This run uses the IHP SG13G2 PDK with a modified .lib file. The gates' delay, capacitance and power values were changed, so the results differ from those of the original IHP SG13G2. The other PDK files (.lef, .gds, wire RC) are unchanged.

`config.mk`:
```
export PLATFORM = ihp-sg13g2
export DESIGN_NAME = coeff_buffer_reader
export DESIGN_NICKNAME = d
export VERILOG_FILES = /design/src/rtl/coeff_buffer_reader.sv
export SDC_FILE = /design/constraint.sdc
export NUM_CORES = 1
export LEC_CHECK = 0
export ABC_AREA = 1
export BUFFER_PORTS_ARGS = -buffer_cell sg13g2_buf_1
export CAP_MARGIN = 20
export CORE_ASPECT_RATIO = 0.6
export CORE_MARGIN = 18
export CORE_UTILIZATION = 30
export CTS_CLUSTER_DIAMETER = 60
export DETAILED_ROUTE_END_ITERATION = 10
export LIB_FILES = /design/modified/sg13g2_stdcell_typ_1p20V_25C.lib
export PLACE_DENSITY_LB_ADDON = 0.08
export SYNTH_ARGS = -nofsm -noshare
export SYNTH_HDL_FRONTEND = slang
export SYNTH_SLANG_ARGS = --single-unit
```
`constraint.sdc`:
```
create_clock -name clock -period 1.9 [get_ports clock]
set_input_delay 0.19 -clock clock [delete_from_list [all_inputs] [get_ports clock]]
set_output_delay 0.19 -clock clock [all_outputs]
set_load 0.02 [all_outputs]
```
`src/rtl/coeff_buffer_reader.sv`:
```
// ============================================================================
//  Module   : coeff_buffer_reader
//  Purpose  : Read-side controller for the two-bank coefficient buffer.
//             Drains one macroblock of packed coefficient pairs from the
//             filled bank through a 1-cycle-latency read port, streams them
//             over valid/ready through a 2-entry output FIFO, then releases
//             the bank back to the writer. Banks alternate starting at 0.
//  Revision : 1.0  initial release
// ============================================================================
`default_nettype none

module coeff_buffer_reader #(
    parameter int ADDR_WIDTH      = 11,
    parameter int WORDS_PER_BLOCK = 32,
    parameter int BLOCKS_PER_BANK = 6
) (
    input  logic                  clock,
    input  logic                  reset,
    input  logic [1:0]            Bank_Ready_I,
    output logic [1:0]            Bank_Release_O,
    output logic                  Enable_B_O,
    output logic [ADDR_WIDTH-1:0] Address_B_O,
    input  logic [31:0]           Data_B_I,
    output logic [31:0]           Coeff_Data_O,
    output logic                  Coeff_Valid_O,
    input  logic                  Coeff_Ready_I,
    output logic                  Block_Start_O,
    output logic                  Busy_O
);

    localparam int c_OFF_W = ADDR_WIDTH - 1;
    localparam int c_TOTAL = WORDS_PER_BLOCK * BLOCKS_PER_BANK;
    localparam int c_BLK_W = (WORDS_PER_BLOCK > 1) ? $clog2(WORDS_PER_BLOCK) : 1;
    localparam logic [c_OFF_W-1:0] c_LAST_OFF = c_OFF_W'(c_TOTAL - 1);
    localparam logic [c_BLK_W-1:0] c_LAST_BLK = c_BLK_W'(WORDS_PER_BLOCK - 1);

    typedef enum logic [1:0] {
        S_IDLE    = 2'd0,
        S_READ    = 2'd1,
        S_DRAIN   = 2'd2,
        S_RELEASE = 2'd3
    } state_t;

    state_t               state_q;
    logic                 cur_bank_q;
    logic [c_OFF_W-1:0]   offset_q;
    logic [c_BLK_W-1:0]   blk_word_q;     // offset modulo WORDS_PER_BLOCK, tracked incrementally
    logic                 inflight_q;     // a read was issued last cycle; Data_B_I is valid now
    logic                 inflight_sof_q; // that read was the first word of a block

    // Two-entry FIFO held as head/tail registers; head drives the outputs directly
    logic                 head_vld_q, head_vld_d;
    logic                 head_sof_q, head_sof_d;
    logic [31:0]          head_data_q, head_data_d;
    logic                 tail_vld_q, tail_vld_d;
    logic                 tail_sof_q, tail_sof_d;
    logic [31:0]          tail_data_q, tail_data_d;

    logic                 w_pop;
    logic                 w_push;
    logic [1:0]           w_occ;
    logic                 w_issue;
    logic                 w_overflow;

    assign w_pop   = head_vld_q & Coeff_Ready_I;
    assign w_push  = inflight_q;
    // Occupancy the FIFO will see once every outstanding read has landed,
    // net of the word leaving this cycle; pop implies head valid, so no underflow.
    assign w_occ   = {1'b0, head_vld_q} + {1'b0, tail_vld_q} + {1'b0, inflight_q}
                   - {1'b0, w_pop};
    assign w_issue = (state_q == S_READ) && (w_occ < 2'd2);
    assign w_overflow = w_push && head_vld_q && tail_vld_q && !w_pop;

    assign Enable_B_O     = w_issue;
    assign Address_B_O    = {cur_bank_q, offset_q};
    assign Bank_Release_O = (state_q == S_RELEASE) ? (cur_bank_q ? 2'b10 : 2'b01) : 2'b00;
    assign Busy_O         = (state_q != S_IDLE);
    assign Coeff_Data_O   = head_data_q;
    assign Coeff_Valid_O  = head_vld_q;
    assign Block_Start_O  = head_sof_q;

    // Control FSM: bank alternation, read address sequencing and drain/release
    always_ff @(posedge clock or posedge reset) begin
        if (reset) begin
            state_q        <= S_IDLE;
            cur_bank_q     <= 1'b0;
            offset_q       <= '0;
            blk_word_q     <= '0;
            inflight_q     <= 1'b0;
            inflight_sof_q <= 1'b0;
        end else begin
            inflight_q <= w_issue;
            if (w_issue) begin
                inflight_sof_q <= (blk_word_q == '0);
            end
            case (state_q)
                S_IDLE: begin
                    if (Bank_Ready_I[cur_bank_q]) begin
                        state_q <= S_READ;
                    end
                end
                S_READ: begin
                    if (w_issue) begin
                        if (offset_q == c_LAST_OFF) begin
                            offset_q   <= '0;
                            blk_word_q <= '0;
                            state_q    <= S_DRAIN;
                        end else begin
                            offset_q   <= offset_q + c_OFF_W'(1);
                            blk_word_q <= (blk_word_q == c_LAST_BLK) ? '0
                                                                     : blk_word_q + c_BLK_W'(1);
                        end
                    end
                end
                S_DRAIN: begin
                    if (!head_vld_q && !tail_vld_q && !inflight_q) begin
                        state_q <= S_RELEASE;
                    end
                end
                S_RELEASE: begin
                    cur_bank_q <= ~cur_bank_q;
                    state_q    <= S_IDLE;
                end
                default: state_q <= S_IDLE;
            endcase
        end
    end

    // FIFO next state: pop shifts tail into head, push fills the first free slot
    always_comb begin
        head_vld_d  = head_vld_q;
        head_sof_d  = head_sof_q;
        head_data_d = head_data_q;
        tail_vld_d  = tail_vld_q;
        tail_sof_d  = tail_sof_q;
        tail_data_d = tail_data_q;
        if (w_pop) begin
            head_vld_d  = tail_vld_q;
            head_sof_d  = tail_sof_q;
            head_data_d = tail_data_q;
            tail_vld_d  = 1'b0;
        end
        if (w_push) begin
            if (!head_vld_d) begin
                head_vld_d  = 1'b1;
                head_sof_d  = inflight_sof_q;
                head_data_d = Data_B_I;
            end else begin
                tail_vld_d  = 1'b1;
                tail_sof_d  = inflight_sof_q;
                tail_data_d = Data_B_I;
            end
        end
    end

    // FIFO storage registers
    always_ff @(posedge clock or posedge reset) begin
        if (reset) begin
            head_vld_q  <= 1'b0;
            head_sof_q  <= 1'b0;
            head_data_q <= '0;
            tail_vld_q  <= 1'b0;
            tail_sof_q  <= 1'b0;
            tail_data_q <= '0;
        end else begin
            head_vld_q  <= head_vld_d;
            head_sof_q  <= head_sof_d;
            head_data_q <= head_data_d;
            tail_vld_q  <= tail_vld_d;
            tail_sof_q  <= tail_sof_d;
            tail_data_q <= tail_data_d;
        end
    end

`ifndef SYNTHESIS
    // The issue throttle guarantees a landing slot for every outstanding read
    always_ff @(posedge clock) begin
        if (!reset) begin
            assert (!w_overflow);
        end
    end
`endif

endmodule

`default_nettype wire
```
`ihp-sg13g2_excerpts/config.mk`:
```
# Excerpt of ihp-sg13g2/config.mk
# A value set with ?= is a default, which the design's own settings replace.
export DONT_USE_CELLS += \
sg13g2_lgcp_1 \
sg13g2_sighold \
sg13g2_slgcp_1 \
sg13g2_dfrbp_2
export IO_PLACER_V ?= Metal2
export IO_PLACER_H ?= Metal3
export MIN_ROUTING_LAYER    ?= Metal2
export MAX_ROUTING_LAYER    ?= Metal5
```
`ihp-sg13g2_excerpts/tech.lef`:
```
# Excerpt of ihp-sg13g2/lef/sg13g2_tech.lef
LAYER Metal1
  TYPE ROUTING ;
  DIRECTION HORIZONTAL ;
  PITCH 0.42 ;
  WIDTH 0.16 ;
END Metal1
LAYER Metal2
  TYPE ROUTING ;
  DIRECTION VERTICAL ;
  PITCH 0.48 ;
  WIDTH 0.20 ;
END Metal2
LAYER Metal3
  TYPE ROUTING ;
  DIRECTION HORIZONTAL ;
  PITCH 0.42 ;
  WIDTH 0.20 ;
END Metal3
LAYER Metal4
  TYPE ROUTING ;
  DIRECTION VERTICAL ;
  PITCH 0.48 ;
  WIDTH 0.20 ;
END Metal4
LAYER Metal5
  TYPE ROUTING ;
  DIRECTION HORIZONTAL ;
  PITCH 0.42 ;
  WIDTH 0.20 ;
END Metal5
# Excerpt of ihp-sg13g2/lef/sg13g2_stdcell.lef
SITE CoreSite
  CLASS CORE ;
  SIZE 0.48 BY 3.78 ;
END CoreSite
```
`ihp-sg13g2_excerpts/setRC.tcl`:
```
# Excerpt of ihp-sg13g2/setRC.tcl
# Resistance in kohm and capacitance in pF, per um of wire. Final timing uses extracted values instead.
set_layer_rc -layer Metal2 -resistance 2.53519E-03 -capacitance 1.69121E-04
set_layer_rc -layer Metal3 -resistance 1.54329E-03 -capacitance 1.82832E-04
set_layer_rc -layer Metal4 -resistance 6.31424E-04 -capacitance 1.66454E-04
set_layer_rc -layer Metal5 -resistance 6.84051E-04 -capacitance 8.57431E-05
set_wire_rc -signal -resistance 2.07259E-03 -capacitance 1.73072E-04
set_wire_rc -clock -resistance 2.48603E-03 -capacitance 1.44812E-04
```
`ihp-sg13g2_excerpts/modified/cells.lib`:
```
/* modified .lib (not the original values) */
/* An excerpt, not the whole library; the values are the modified ones that the flow read. It holds,
   for a selection of cell families, the type with the most total area after synthesis of run 1.
   Some cells of the worst setup path after layout of run 1 are included. Delay tables are given for
   some arcs of that path, cut to the rows and columns near its slews and loads. The other tables
   are samples, cut to their first index points. Everything else is left out. */
/* /design/modified/sg13g2_stdcell_typ_1p20V_25C.lib (modified) */
library (sg13g2_stdcell_typ_1p20V_25C) {
  delay_model : table_lookup;
  capacitive_load_unit (1,pf);
  leakage_power_unit : "1pW";
  time_unit : "1ns";
  voltage_unit : "1V";
  nom_voltage : 1.2;
  power_lut_template (POWER_7x7ds1) {
    variable_1 : input_transition_time;
    variable_2 : total_output_net_capacitance;
  }
  lu_table_template (TIMING_DELAY_7x7ds1) {
    variable_1 : input_net_transition;
    variable_2 : total_output_net_capacitance;
  }
  power_lut_template (passive_POWER_7x1ds1) {
    variable_1 : input_transition_time;
  }
  cell (sg13g2_a21oi_1) {
    area : 9.072;
    cell_leakage_power : 69.831;
    pin (Y) {
      direction : "output";
      function : "!((A1*A2)+B1)";
    }
    pin (A1) {
      direction : "input";
      capacitance : 0.00247141;
    }
    pin (A2) {
      direction : "input";
      capacitance : 0.00250058;
    }
    pin (B1) {
      direction : "input";
      capacitance : 0.0023602;
    }
  }
  cell (sg13g2_a21oi_2) {
    area : 14.5152;
    pin (Y) {
      direction : "output";
      function : "!((A1*A2)+B1)";
      timing () {
        related_pin : "A2";
        timing_sense : negative_unate;
        timing_type : combinational;
        cell_rise (TIMING_DELAY_7x7ds1) {
          index_1 ("0.0186, 0.0966, 0.174");
          index_2 ("0.001, 0.0468");
          values ( \
            "0.0367167, 0.133721", \
            "0.056555, 0.157576", \
            "0.0680653, 0.177618" \
          );
        }
      }
    }
    pin (A1) {
      direction : "input";
      capacitance : 0.00476669;
    }
    pin (A2) {
      direction : "input";
      capacitance : 0.00498583;
    }
    pin (B1) {
      direction : "input";
      capacitance : 0.00462489;
    }
  }
  cell (sg13g2_buf_1) {
    area : 7.2576;
    pin (X) {
      direction : "output";
      function : "A";
      timing () {
        related_pin : "A";
        timing_sense : positive_unate;
        timing_type : combinational;
        cell_rise (TIMING_DELAY_7x7ds1) {
          index_1 ("0.0186, 0.0966, 0.174, 0.3294, 0.6408");
          index_2 ("0.001, 0.0234, 0.039");
          values ( \
            "0.0586471, 0.136072, 0.187491", \
            "0.0979097, 0.176089, 0.227592", \
            "0.12247, 0.201519, 0.252925", \
            "0.156831, 0.239191, 0.290499", \
            "0.203026, 0.293829, 0.344698" \
          );
        }
      }
    }
    pin (A) {
      direction : "input";
      capacitance : 0.00208232;
    }
  }
  cell (sg13g2_buf_8) {
    area : 23.5872;
    cell_leakage_power : 353.272;
    pin (X) {
      direction : "output";
      function : "A";
    }
    pin (A) {
      direction : "input";
      capacitance : 0.00788052;
    }
  }
  cell (sg13g2_dfrbpq_1) {
    area : 48.9888;
    cell_leakage_power : 260.363;
    pin (Q) {
      direction : "output";
      function : "IQ";
      timing () {
        related_pin : "CLK";
        timing_sense : non_unate;
        timing_type : rising_edge;
        cell_fall (TIMING_DELAY_7x7ds1) {
          index_1 ("0.0186, 0.0966");
          index_2 ("0.001, 0.0234");
          values ( \
            "0.111085, 0.150565", \
            "0.138164, 0.177734" \
          );
        }
      }
    }
    pin (CLK) {
      direction : "input";
      capacitance : 0.00254811;
      internal_power () {
        rise_power (passive_POWER_7x1ds1) {
          index_1 ("0.0186, 0.0966");
          values ( \
            "0.0106049, 0.0102341" \
          );
        }
      }
    }
    pin (D) {
      direction : "input";
      capacitance : 0.00130605;
    }
    pin (RESET_B) {
      direction : "input";
      capacitance : 0.00467973;
    }
    ff (IQ,IQN) {
      clear : "RESET_B'";
      clocked_on : "CLK";
      next_state : "D";
    }
  }
  cell (sg13g2_inv_1) {
    area : 5.4432;
    cell_leakage_power : 35.2818;
    pin (Y) {
      direction : "output";
      function : "!(A)";
      internal_power () {
        related_pin : "A";
        rise_power (POWER_7x7ds1) {
          index_1 ("0.0186, 0.0966");
          index_2 ("0.001, 0.0234, 0.039");
          values ( \
            "0.00106286, 0.00136677, 0.00136259", \
            "0.00106254, 0.0011976, 0.00125126" \
          );
        }
      }
    }
    pin (A) {
      direction : "input";
      capacitance : 0.00206456;
    }
  }
  cell (sg13g2_inv_2) {
    area : 7.2576;
    pin (Y) {
      direction : "output";
      function : "!(A)";
      timing () {
        related_pin : "A";
        timing_sense : negative_unate;
        timing_type : combinational;
        cell_rise (TIMING_DELAY_7x7ds1) {
          index_1 ("0.0186, 0.0966");
          index_2 ("0.001, 0.0468");
          values ( \
            "0.0169877, 0.080087", \
            "0.0319803, 0.12038" \
          );
        }
      }
    }
    pin (A) {
      direction : "input";
      capacitance : 0.00408591;
    }
  }
  cell (sg13g2_mux2_1) {
    area : 18.144;
    cell_leakage_power : 120.706;
    pin (X) {
      direction : "output";
      function : "(!S*A0)+(S*A1)";
      timing () {
        related_pin : "A0";
        timing_sense : positive_unate;
        timing_type : combinational;
        cell_rise (TIMING_DELAY_7x7ds1) {
          index_1 ("0.0186, 0.0966");
          index_2 ("0.001, 0.0234");
          values ( \
            "0.104202, 0.197346", \
            "0.151042, 0.244625" \
          );
        }
      }
      internal_power () {
        related_pin : "S";
        rise_power (POWER_7x7ds1) {
          index_1 ("0.0186, 0.0966");
          index_2 ("0.001, 0.0234, 0.039");
          values ( \
            "0.00825986, 0.00860621, 0.00863123", \
            "0.00817674, 0.00850552, 0.00855867" \
          );
        }
      }
    }
    pin (A0) {
      direction : "input";
      capacitance : 0.00280836;
    }
    pin (A1) {
      direction : "input";
      capacitance : 0.00291346;
    }
    pin (S) {
      direction : "input";
      capacitance : 0.00510081;
    }
  }
  cell (sg13g2_nand2_1) {
    area : 7.2576;
    cell_leakage_power : 63.3716;
    pin (Y) {
      direction : "output";
      function : "!(A*B)";
      timing () {
        related_pin : "B";
        timing_sense : negative_unate;
        timing_type : combinational;
        cell_fall (TIMING_DELAY_7x7ds1) {
          index_1 ("0.0186, 0.0966, 0.174");
          index_2 ("0.001, 0.0234, 0.039");
          values ( \
            "0.0312042, 0.114076, 0.170755", \
            "0.053128, 0.146903, 0.20428", \
            "0.0658344, 0.17476, 0.234962" \
          );
        }
      }
    }
    pin (A) {
      direction : "input";
      capacitance : 0.00236646;
    }
    pin (B) {
      direction : "input";
      capacitance : 0.00244206;
    }
  }
  cell (sg13g2_nor3_1) {
    area : 9.072;
    cell_leakage_power : 60.8538;
    pin (Y) {
      direction : "output";
      function : "!(A+B+C)";
      timing () {
        related_pin : "A";
        timing_sense : negative_unate;
        timing_type : combinational;
        cell_rise (TIMING_DELAY_7x7ds1) {
          index_1 ("0.0186, 0.0966, 0.174");
          index_2 ("0.001, 0.0234");
          values ( \
            "0.0913523, 0.327966", \
            "0.121785, 0.360551", \
            "0.140266, 0.386373" \
          );
        }
      }
    }
    pin (A) {
      direction : "input";
      capacitance : 0.00273999;
    }
    pin (B) {
      direction : "input";
      capacitance : 0.00275026;
    }
    pin (C) {
      direction : "input";
      capacitance : 0.00263787;
    }
  }
  cell (sg13g2_o21ai_1) {
    area : 9.072;
    cell_leakage_power : 132.972;
    pin (Y) {
      direction : "output";
      function : "!((A1+A2)*B1)";
      timing () {
        related_pin : "A1";
        timing_sense : negative_unate;
        timing_type : combinational;
        cell_rise (TIMING_DELAY_7x7ds1) {
          index_1 ("0.0186, 0.0966, 0.174");
          index_2 ("0.001, 0.0234, 0.039");
          values ( \
            "0.0768677, 0.257171, 0.380632", \
            "0.109651, 0.294437, 0.418223", \
            "0.130967, 0.32633, 0.450569" \
          );
        }
      }
    }
    pin (A1) {
      direction : "input";
      capacitance : 0.00313554;
    }
    pin (A2) {
      direction : "input";
      capacitance : 0.00310676;
    }
    pin (B1) {
      direction : "input";
      capacitance : 0.00298496;
    }
  }
  cell (sg13g2_xnor2_1) {
    area : 14.5152;
    cell_leakage_power : 124.651;
    pin (Y) {
      direction : "output";
      function : "!(A^B)";
      timing () {
        related_pin : "A";
        timing_sense : non_unate;
        timing_type : combinational;
        cell_rise (TIMING_DELAY_7x7ds1) {
          index_1 ("0.0186, 0.0966, 0.174");
          index_2 ("0.001, 0.0234, 0.039");
          values ( \
            "0.0630995, 0.216241, 0.320563", \
            "0.0950478, 0.253556, 0.3583", \
            "0.114895, 0.285786, 0.391434" \
          );
        }
      }
    }
    pin (A) {
      direction : "input";
      capacitance : 0.00489096;
    }
    pin (B) {
      direction : "input";
      capacitance : 0.00442683;
    }
  }
}
```
(results with the modified .lib)
Use of the excerpt's cells after synthesis of run 1
{"lib_cell": "dfrbpq_1", "count": 88, "area_um2": 4311.0}
{"lib_cell": "mux2_1", "count": 32, "area_um2": 580.6}
{"lib_cell": "inv_1", "count": 87, "area_um2": 473.6}
{"lib_cell": "a21oi_1", "count": 42, "area_um2": 381.0}
{"lib_cell": "o21ai_1", "count": 41, "area_um2": 372.0}
{"lib_cell": "nor3_1", "count": 34, "area_um2": 308.4}
{"lib_cell": "nand2_1", "count": 28, "area_um2": 203.2}
{"lib_cell": "buf_8", "count": 6, "area_um2": 141.5}
{"lib_cell": "xnor2_1", "count": 7, "area_um2": 101.6}
{"lib_cell": "a21oi_2", "count": 2, "area_um2": 29.0}
{"lib_cell": "buf_1", "count": 4, "area_um2": 29.0}
{"lib_cell": "inv_2", "count": 3, "area_um2": 21.8}
{"lib_cell": "types not in the excerpt (12)", "count": 42, "area_um2": 511.7}
{"lib_cell": "all cells", "count": 416, "area_um2": 7464.4}

Cell delays on the worst setup path of the routed design of run 1
Loads are pin plus wire capacitance. Wire resistance can move a delay away from a plain table lookup.
{"block": "layout_path_start", "path_type": "register -> output", "launch_clk_at_ns": 0.3386}
{"lib_cell": "dfrbpq_1", "pins": "CLK->Q", "edge_in_out": "rise->fall", "input_wire_delay_ns": 0.0000, "input_slew_ns": 0.0339, "fanout": 3, "load_cap_pF": 0.0128, "cell_delay_ns": 0.1371, "t_out_ns": 0.4757}
{"lib_cell": "inv_2", "pins": "A->Y", "edge_in_out": "fall->rise", "input_wire_delay_ns": 0.0001, "input_slew_ns": 0.0342, "fanout": 4, "load_cap_pF": 0.0175, "cell_delay_ns": 0.0445, "t_out_ns": 0.5202}
{"lib_cell": "nand2_1", "pins": "B->Y", "edge_in_out": "rise->fall", "input_wire_delay_ns": 0.0000, "input_slew_ns": 0.0417, "fanout": 3, "load_cap_pF": 0.0142, "cell_delay_ns": 0.0884, "t_out_ns": 0.6087}
{"lib_cell": "a21oi_2", "pins": "A2->Y", "edge_in_out": "fall->rise", "input_wire_delay_ns": 0.0002, "input_slew_ns": 0.0809, "fanout": 5, "load_cap_pF": 0.0162, "cell_delay_ns": 0.0858, "t_out_ns": 0.6946}
{"lib_cell": "buf_1", "pins": "A->X", "edge_in_out": "rise->rise", "input_wire_delay_ns": 0.0003, "input_slew_ns": 0.0686, "fanout": 8, "load_cap_pF": 0.0373, "cell_delay_ns": 0.2072, "t_out_ns": 0.9021}
{"lib_cell": "buf_1", "pins": "A->X", "edge_in_out": "rise->rise", "input_wire_delay_ns": 0.0009, "input_slew_ns": 0.1858, "fanout": 1, "load_cap_pF": 0.0224, "cell_delay_ns": 0.2008, "t_out_ns": 1.1038}
{"block": "layout_capture", "arrival_ns": 1.1041, "required_time_ns": 1.7100, "setup_slack_ns": 0.6059}

(results with the modified .lib)
==> results of run 1 <==
## Yosys cell counts, drive strengths merged
cell type,count,area [sq um]
inv,90,495.3
dfrbpq,88,4311
a21oi,44,410.1
o21ai,41,372.0
nor3,34,308.4
mux2,32,580.6
nand2,29,214.1
buf,21,395.5
nand3,11,99.79
nor2,9,68.95
xnor2,7,101.6
nand2b,4,36.29
nand4,2,21.77
xor2,2,29.03
nor2b,1,9.072
nor4,1,10.89
## cell type report
cell class / instances / share of cell area
inverter: 90 / 0.05600
clock buffer: 25 / 0.09292
multi-input combinational: 217 / 0.2558
sequential: 88 / 0.4874
timing repair buffer: 129 / 0.1079
## layout by cell type, fill, tap and decap left out
cell type  instances
a21oi_2            2
buf_16            16
inv_2              3
nand4_1            2
nor2_2             1
nor2_1             8
buf_2             14
nand3_1           11
dfrbpq_1          88
xnor2_1            7
inv_1             87
nand2_2            1
a21oi_1           42
xor2_1             2
buf_8              1
o21ai_1           41
buf_4              1
nor4_1             1
nor3_1            34
mux2_1            32
nor2b_1            1
buf_1            122
nand2b_1           4
nand2_1           28
## cells by family after synthesis
| group | synth area share |
|---|---|
| AND/OR/NAND/NOR | 0.1031 |
| flip-flops | 0.5775 |
| XOR/XNOR | 0.01750 |
| buffers and inverters | 0.1193 |
| AO/OA/AOI/OAI | 0.1048 |
| multiplexers | 0.07778 |
## per-stage QoR
step                power [mW]  utilization  cell area (sq um)
finish                   6.996       0.3602               8845
global route             7.493       0.3602               8845
CTS                      7.109       0.3602               8845
detailed placement       5.736       0.3267               8023
global placement         5.727       0.3267               8023
floorplan                5.262            -               7464
## critical path, cell delays in order, from the launching register on
cell and delay (ns):
dfrbpq_1 0.14, inv_2 0.04, nand2_1 0.09, a21oi_2 0.09, buf_1 0.21, buf_1 0.20
## power groups by stage
| stage | combinational (mW) | clock (mW) | sequential (mW) |
|---|---|---|---|
| finish | 1.79 | 1.35 | 3.86 |
| global placement | 1.84 | 0 | 3.89 |
| global route | 2.09 | 1.45 | 3.95 |
| floorplan | 1.20 | 0 | 4.06 |
| detailed placement | 1.84 | 0 | 3.89 |
| CTS | 1.85 | 1.39 | 3.88 |
## final timing paths
path / from / to / slack, ns / depth (start not counted)
setup / recovery: inflight_q / Enable_B_O / 0.61 / 5
hold / removal: Data_B_I[19] / Coeff_Data_O[19] / 0.04 / 3
hold reg to reg: state_q[0] / state_q[0] / 0.22 / 1
setup reg to reg: tail_vld_q / Coeff_Data_O[29] / 0.65 / 6
min in group asynchronous: reset / tail_data_q[22] / 0.18 / 2
max in group asynchronous: reset / tail_data_q[5] / 1.20 / 4
## state kept, by name, summed over array words and instances, names as in the netlist
| name | cells |
|---|---|
| Block_Start_O | 1 |
| Coeff_Data_O | 32 |
| Coeff_Valid_O | 1 |
| blk_word_q | 5 |
| cur_bank_q | 1 |
| inflight_q | 1 |
| inflight_sof_q | 1 |
| offset_q | 10 |
| state_q | 2 |
| tail_data_q | 32 |
| tail_sof_q | 1 |
| tail_vld_q | 1 |
## per-layer routing
metal / vias up / routed length [microns] / global-route usage
Metal1: 1662 / - / -
Metal2: 1349 / 6708 / 0.1186
Metal3: 14 / 7104 / 0.09330
Metal4: 0 / 56 / 0
Metal5: - / 0 / 0
==> results.json, run 1 <==
{
  "finalClockSkew_ns": 0.006552,
  "outcome": "finished with violations",
  "yosysSeqAreaShare": 0.5775,
  "clkPwrFrac": 0.193,
  "grt_pass1_vias": 3448,
  "cts-root-buf": "buf_8",
  "dieHeight_microns": 158.2,
  "cts_made_buffers": 17,
  "cts_tree": "done",
  "timing.final.ws_setup_ns": 0.6059,
  "via_per_inst": 5.510,
  "core-area_sq_mm": 0.02456,
  "arrival_ns": 1.10,
  "vias": 3025,
  "regArea_sq_mm": 0.004311,
  "cts.path.max_buffers": 2,
  "rsz0062_at_grt": "false",
  "rows": 32,
  "ys_seq_elements": 88,
  "ir_worst_vdd_v": 0.02397,
  "p_sw_frac": 0.2809,
  "finish.net_count": 580,
  "maxCapViolations": 0,
  "path_clk_slew_ns": 0.03,
  "hold_violations": 0,
  "netSwitchingPower_mw": 1.965,
  "start_util": 0.3039,
  "grt_pass1_wl_microns": 22380,
  "wl_microns": 13870,
  "dp_hpwl_microns": 10890,
  "synth_warnings": 1,
  "diodes": 0,
  "cp_max_fo": 8,
  "htreeDepth": 4,
  "clock_latency_ns": 0.35,
  "instances_no_fill": 549,
  "setup_violations": 0,
  "relSlewSlack": 0.8100,
  "max_clock_freq_mhz": 772.8,
  "numPortBuffers": 85,
  "syn_inst": 416,
  "leakage_nw": 512.7,
  "violations": "fanout limit",
  "antenna_found_initial": 0,
  "crit_type": "flop to primary output",
  "num_io_pins": 86,
  "drtIter0Drc": 71,
  "finalSetupTns_ns": 0,
  "cts_sinks": 88,
  "dp.cells": 524,
  "ys_types": 24,
  "p_int_mw": 5.030,
  "dp_slack_ns": 0.4851,
  "syn_area_per_cell_sq_um": 17.94,
  "p_seq_frac": 0.552,
  "drv_fanout": 1,
  "place.gp.congestion": 0.4821,
  "wl_per_cell_microns": 25.26,
  "power_frac_comb": 0.255,
  "num-fill-cells": 1575,
  "tightest_slew_ns": 0.4764,
  "drtAntennaViolNets": 0,
  "firstDrtPassIters": 4,
  "dieWidth_microns": 239.6,
  "grt_use_total": 0.05222,
  "grt-ovfl-total": 0,
  "drive_gt1_frac": 0.07104,
  "syn_nets": 453,
  "syn_to_final_growth_pct": 18.50,
  "syn-cell-area_sq_mm": 0.007464,
  "cp-end-kind": "primary output",
  "grt_max_degree": 17,
  "powerDensity_mw_per_mm2": 790.9,
  "crit_path_start_kind": "flop",
  "ctsResizeCount": 0,
  "multi_input_area_sq_mm": 0.002263,
  "hold_class": "input port to flop",
  "period_minus_slack_ns": 1.294,
  "cts_hold_buf": 0,
  "period_share": 0.6811,
  "drc": 0,
  "post-cts-setup-buffer-count": 0,
  "required_ns": 1.71,
  "whs_ns": 0.04018,
  "num_tap_cells": 0,
  "slew_viol_final": 0,
  "die-area_sq_mm": 0.03791
}
(Power assumes the default switching activity.)
==> run 2, diff against run 1 <==
--- a/config.mk
+++ b/config.mk
@@ -5,7 +5,7 @@
 export SDC_FILE = /design/constraint.sdc
 export NUM_CORES = 1
 export LEC_CHECK = 0
-export ABC_AREA = 1
+export ABC_AREA = 0
 export BUFFER_PORTS_ARGS = -buffer_cell sg13g2_buf_1
 export CAP_MARGIN = 20
 export CORE_ASPECT_RATIO = 0.6
==> constraint.sdc (replaced) <==
create_clock -name clock -period 1.3 [get_ports clock]
set_input_delay 0.13 -clock clock [delete_from_list [all_inputs] [get_ports clock]]
set_output_delay 0.13 -clock clock [all_outputs]
set_load 0.02 [all_outputs]
(results with the modified .lib)
==> run 2 against run 1 <==
The run still ends with fanout limit unresolved. Power grew 56%. Synthesized area shrank 5.2%. Worst hold slack lost 0.015 ns. Highest routed layer unchanged. Worst setup slack lost 0.47 ns. Critical path depth is the same. Final cell count shrank 22%.
==> results.json, run 2 <==
{
  "outcome": "finished with violations",
  "violations": "fanout limit",
  "slew_viol_final": 0,
  "dpl_cell_area_sq_mm": 0.007907,
  "arrival_ns": 1.04,
  "synth_top_cells_by_count": "102 x mux2_1, 88 x dfrbpq_1, 12 x buf_2, 11 x nand2_1, 11 x o21ai_1",
  "yosys-top-cells-area": "dfrbpq_1 61%, mux2_1 26%, xnor2_1 1.8%, buf_2 1.5%, o21ai_1 1.4%",
  "wl_microns": 13220,
  "leakage_nw": 473.8,
  "num_io_pins": 86,
  "syn_area_per_cell_sq_um": 24.74,
  "cts_made_buffers": 17,
  "finish.net_count": 460,
  "yosysMostFrequentCell": "mux2_1",
  "grt_max_degree": 17,
  "rr_endpoint": "Coeff_Data_O[22]",
  "metal2_length_microns": 6656,
  "synth_largest_area_cell": "dfrbpq_1",
  "cts_tree": "done",
  "via_per_inst": 5.788,
  "ys_types": 23,
  "finalSetupTns_ns": 0,
  "crit_path_start_kind": "flop",
  "relSlewSlack": 0.8768,
  "diodes": 0,
  "crit_type": "flop to primary output",
  "synthFlopType": "dfrbpq_1",
  "critical_path.top_delay_family": "simple AND/OR/NAND/NOR gates",
  "cp-end-kind": "primary output",
  "required_ns": 1.17,
  "cts_sinks": 88,
  "whs_path_depth": 2,
  "dieHeight_microns": 155.0,
  "grt-ovfl-total": 0,
  "setup_violations": 0,
  "vias": 2483,
  "rsz0062_at_grt": "false",
  "timing.final.ws_setup_ns": 0.1342,
  "final_common_cell": "buf_1",
  "syn_inst": 286,
  "num_tap_cells": 0,
  "core-area_sq_mm": 0.02317,
  "r2r-start": "Coeff_Valid_O",
  "grt_pass1_wl_microns": 20610,
  "hold_class": "input port to flop",
  "dieWidth_microns": 234.2,
  "clock_latency_ns": 0.34,
  "dr_wl_metal3_microns": 6509,
  "drv_fanout": 1,
  "wl_per_cell_microns": 30.81,
  "period_minus_slack_ns": 1.166,
  "cp_max_fo": 5,
  "maxCapViolations": 0,
  "yosysSeqAreaShare": 0.6094,
  "crit_path_top_delay_cell": "dfrbpq_2",
  "dp_slack_ns": 0.02909,
  "antenna_found_initial": 0,
  "slowest_delay_ns": 0.15,
  "start_util": 0.3053,
  "ys_seq_elements": 88,
  "die-area_sq_mm": 0.03630,
  "rows": 31,
  "synth_top_area_frac": 0.6094,
  "period_share": 0.8967,
  "critPathBufInv": 2,
  "path_cells": "nor2b_2 -> nor2_1 -> o21ai_1 -> inv_2 -> buf_2",
  "place.gp.congestion": 0.5009,
  "cts-root-buf": "buf_8",
  "powerDensity_mw_per_mm2": 1235,
  "highest_layer": "Metal4",
  "final_cell_area_sq_mm": 0.008829,
  "synth_warnings": 1,
  "layout_common_cells": "111 x buf_1, 102 x mux2_1, 87 x dfrbpq_1",
  "syn_to_final_growth_pct": 24.80,
  "grt_use_total": 0.05142,
  "ir_worst_vdd_v": 0.01158,
  "htreeDepth": 4,
  "rrSetupSlack_ns": 0.18,
  "finalClockSkew_ns": 0.003837,
  "syn_nets": 323,
  "worstHoldEndpoint": "Coeff_Data_O[10]",
  "num-fill-cells": 1426,
  "grt_pass1_vias": 2894,
  "numPortBuffers": 85,
  "drtAntennaViolNets": 0,
  "hp-start": "Data_B_I[10]",
  "cts.path.max_buffers": 2,
  "drc": 0,
  "whs_ns": 0.02487,
  "drtIter0Drc": 66,
  "dp_hpwl_microns": 10150,
  "max_clock_freq_mhz": 857.8,
  "reg2reg_depth": 4,
  "syn-cell-area_sq_mm": 0.007074,
  "hold_violations": 0,
  "tightest_slew_ns": 0.3089,
  "path_clk_slew_ns": 0.04,
  "firstDrtPassIters": 4,
  "drive_gt1_frac": 0.1142,
  "route.metal4.wl_microns": 53
}
## run 2: cell types whose count changed after synthesis, sizes merged, moves of 6 or more
cell | previous run | this run
buf | 21 | 15
o21ai | 41 | 11
nand3 | 11 | 4
mux2 | 32 | 102
nand2 | 29 | 11
inv | 90 | 7
a21oi | 44 | 5
nor3 | 34 | 0
## run 2: routing by layer
layer   vias to the layer above  GRT usage
Metal2                     1118     0.1159
Metal4                        0          0
Metal3                        5    0.09209
Metal1                     1360          -
Metal5                        -          0
## run 2: timing repair
item	in CTS	in global routing
gates resized for setup	1	2
pin swaps	1	1
setup buffers	1	6
hold buffers	2	1
setup endpoints to repair	1	2
endpoints found under the hold margin	2	1
## run 2: kinds of logic (layout without fill, tap and decap cells)
logic type	count (synthesis)	in the layout	synth area share
DFF	88	88	0.6094
buffers and inverters	22	165	0.02642
muxes	102	102	0.2616
AOI/OAI and AO/OA	16	16	0.02052
and+or+nand+nor	48	48	0.06155
xor gates and xnor gates	10	10	0.02052
## run 2: area by class of cell
| class | instances | area, sq um | share of cell area |
|---|---|---|---|
| flip-flops and latches | 88 | 4313 | 0.4885 |
| inverters | 7 | 41.73 | 0.004727 |
| clock buffers | 25 | 821.9 | 0.09309 |
| repair buffers | 133 | 1072 | 0.1215 |
| multi-input cells | 176 | 2580 | 0.2922 |
## run 2: how the worst max path moves through the flow
stage	from	endpoint	slack, ns	cells past startpoint
after floorplan	Coeff_Valid_O	inflight_sof_q	0.27	6
after global placement	Coeff_Valid_O	offset_q[3]	0.03	7
after detailed placement	Coeff_Valid_O	offset_q[4]	0.03	7
after CTS	Coeff_Valid_O	Enable_B_O	0.007	5
after global routing	state_q[0]	Enable_B_O	0.004	4
final	Coeff_Valid_O	Enable_B_O	0.13	5
## run 2: worst register-to-register path, delay by kind of cell, from the launching register on
kind / cells / stage delay, ns
mux: 2 / 0.36
simple gates: 1 / 0.26
flops: 1 / 0.15
buf+inv: 1 / 0.26
## run 2: stage by stage
step | instances | power [mW] | utilization
detailed placement | 395 | 9.009 | 0.3412
finish | 429 | 10.90 | 0.3810
floorplan | 286 | 8.095 | -
CTS | 423 | 11.04 | 0.3785
global placement | 395 | 8.983 | 0.3412
global route | 429 | 11.59 | 0.3810
## run 2: power by group
group | switching, mW | internal (mW)
combinational | 1.53 | 1.66
sequential | 0.484 | 5.25
clock | 0.815 | 1.16
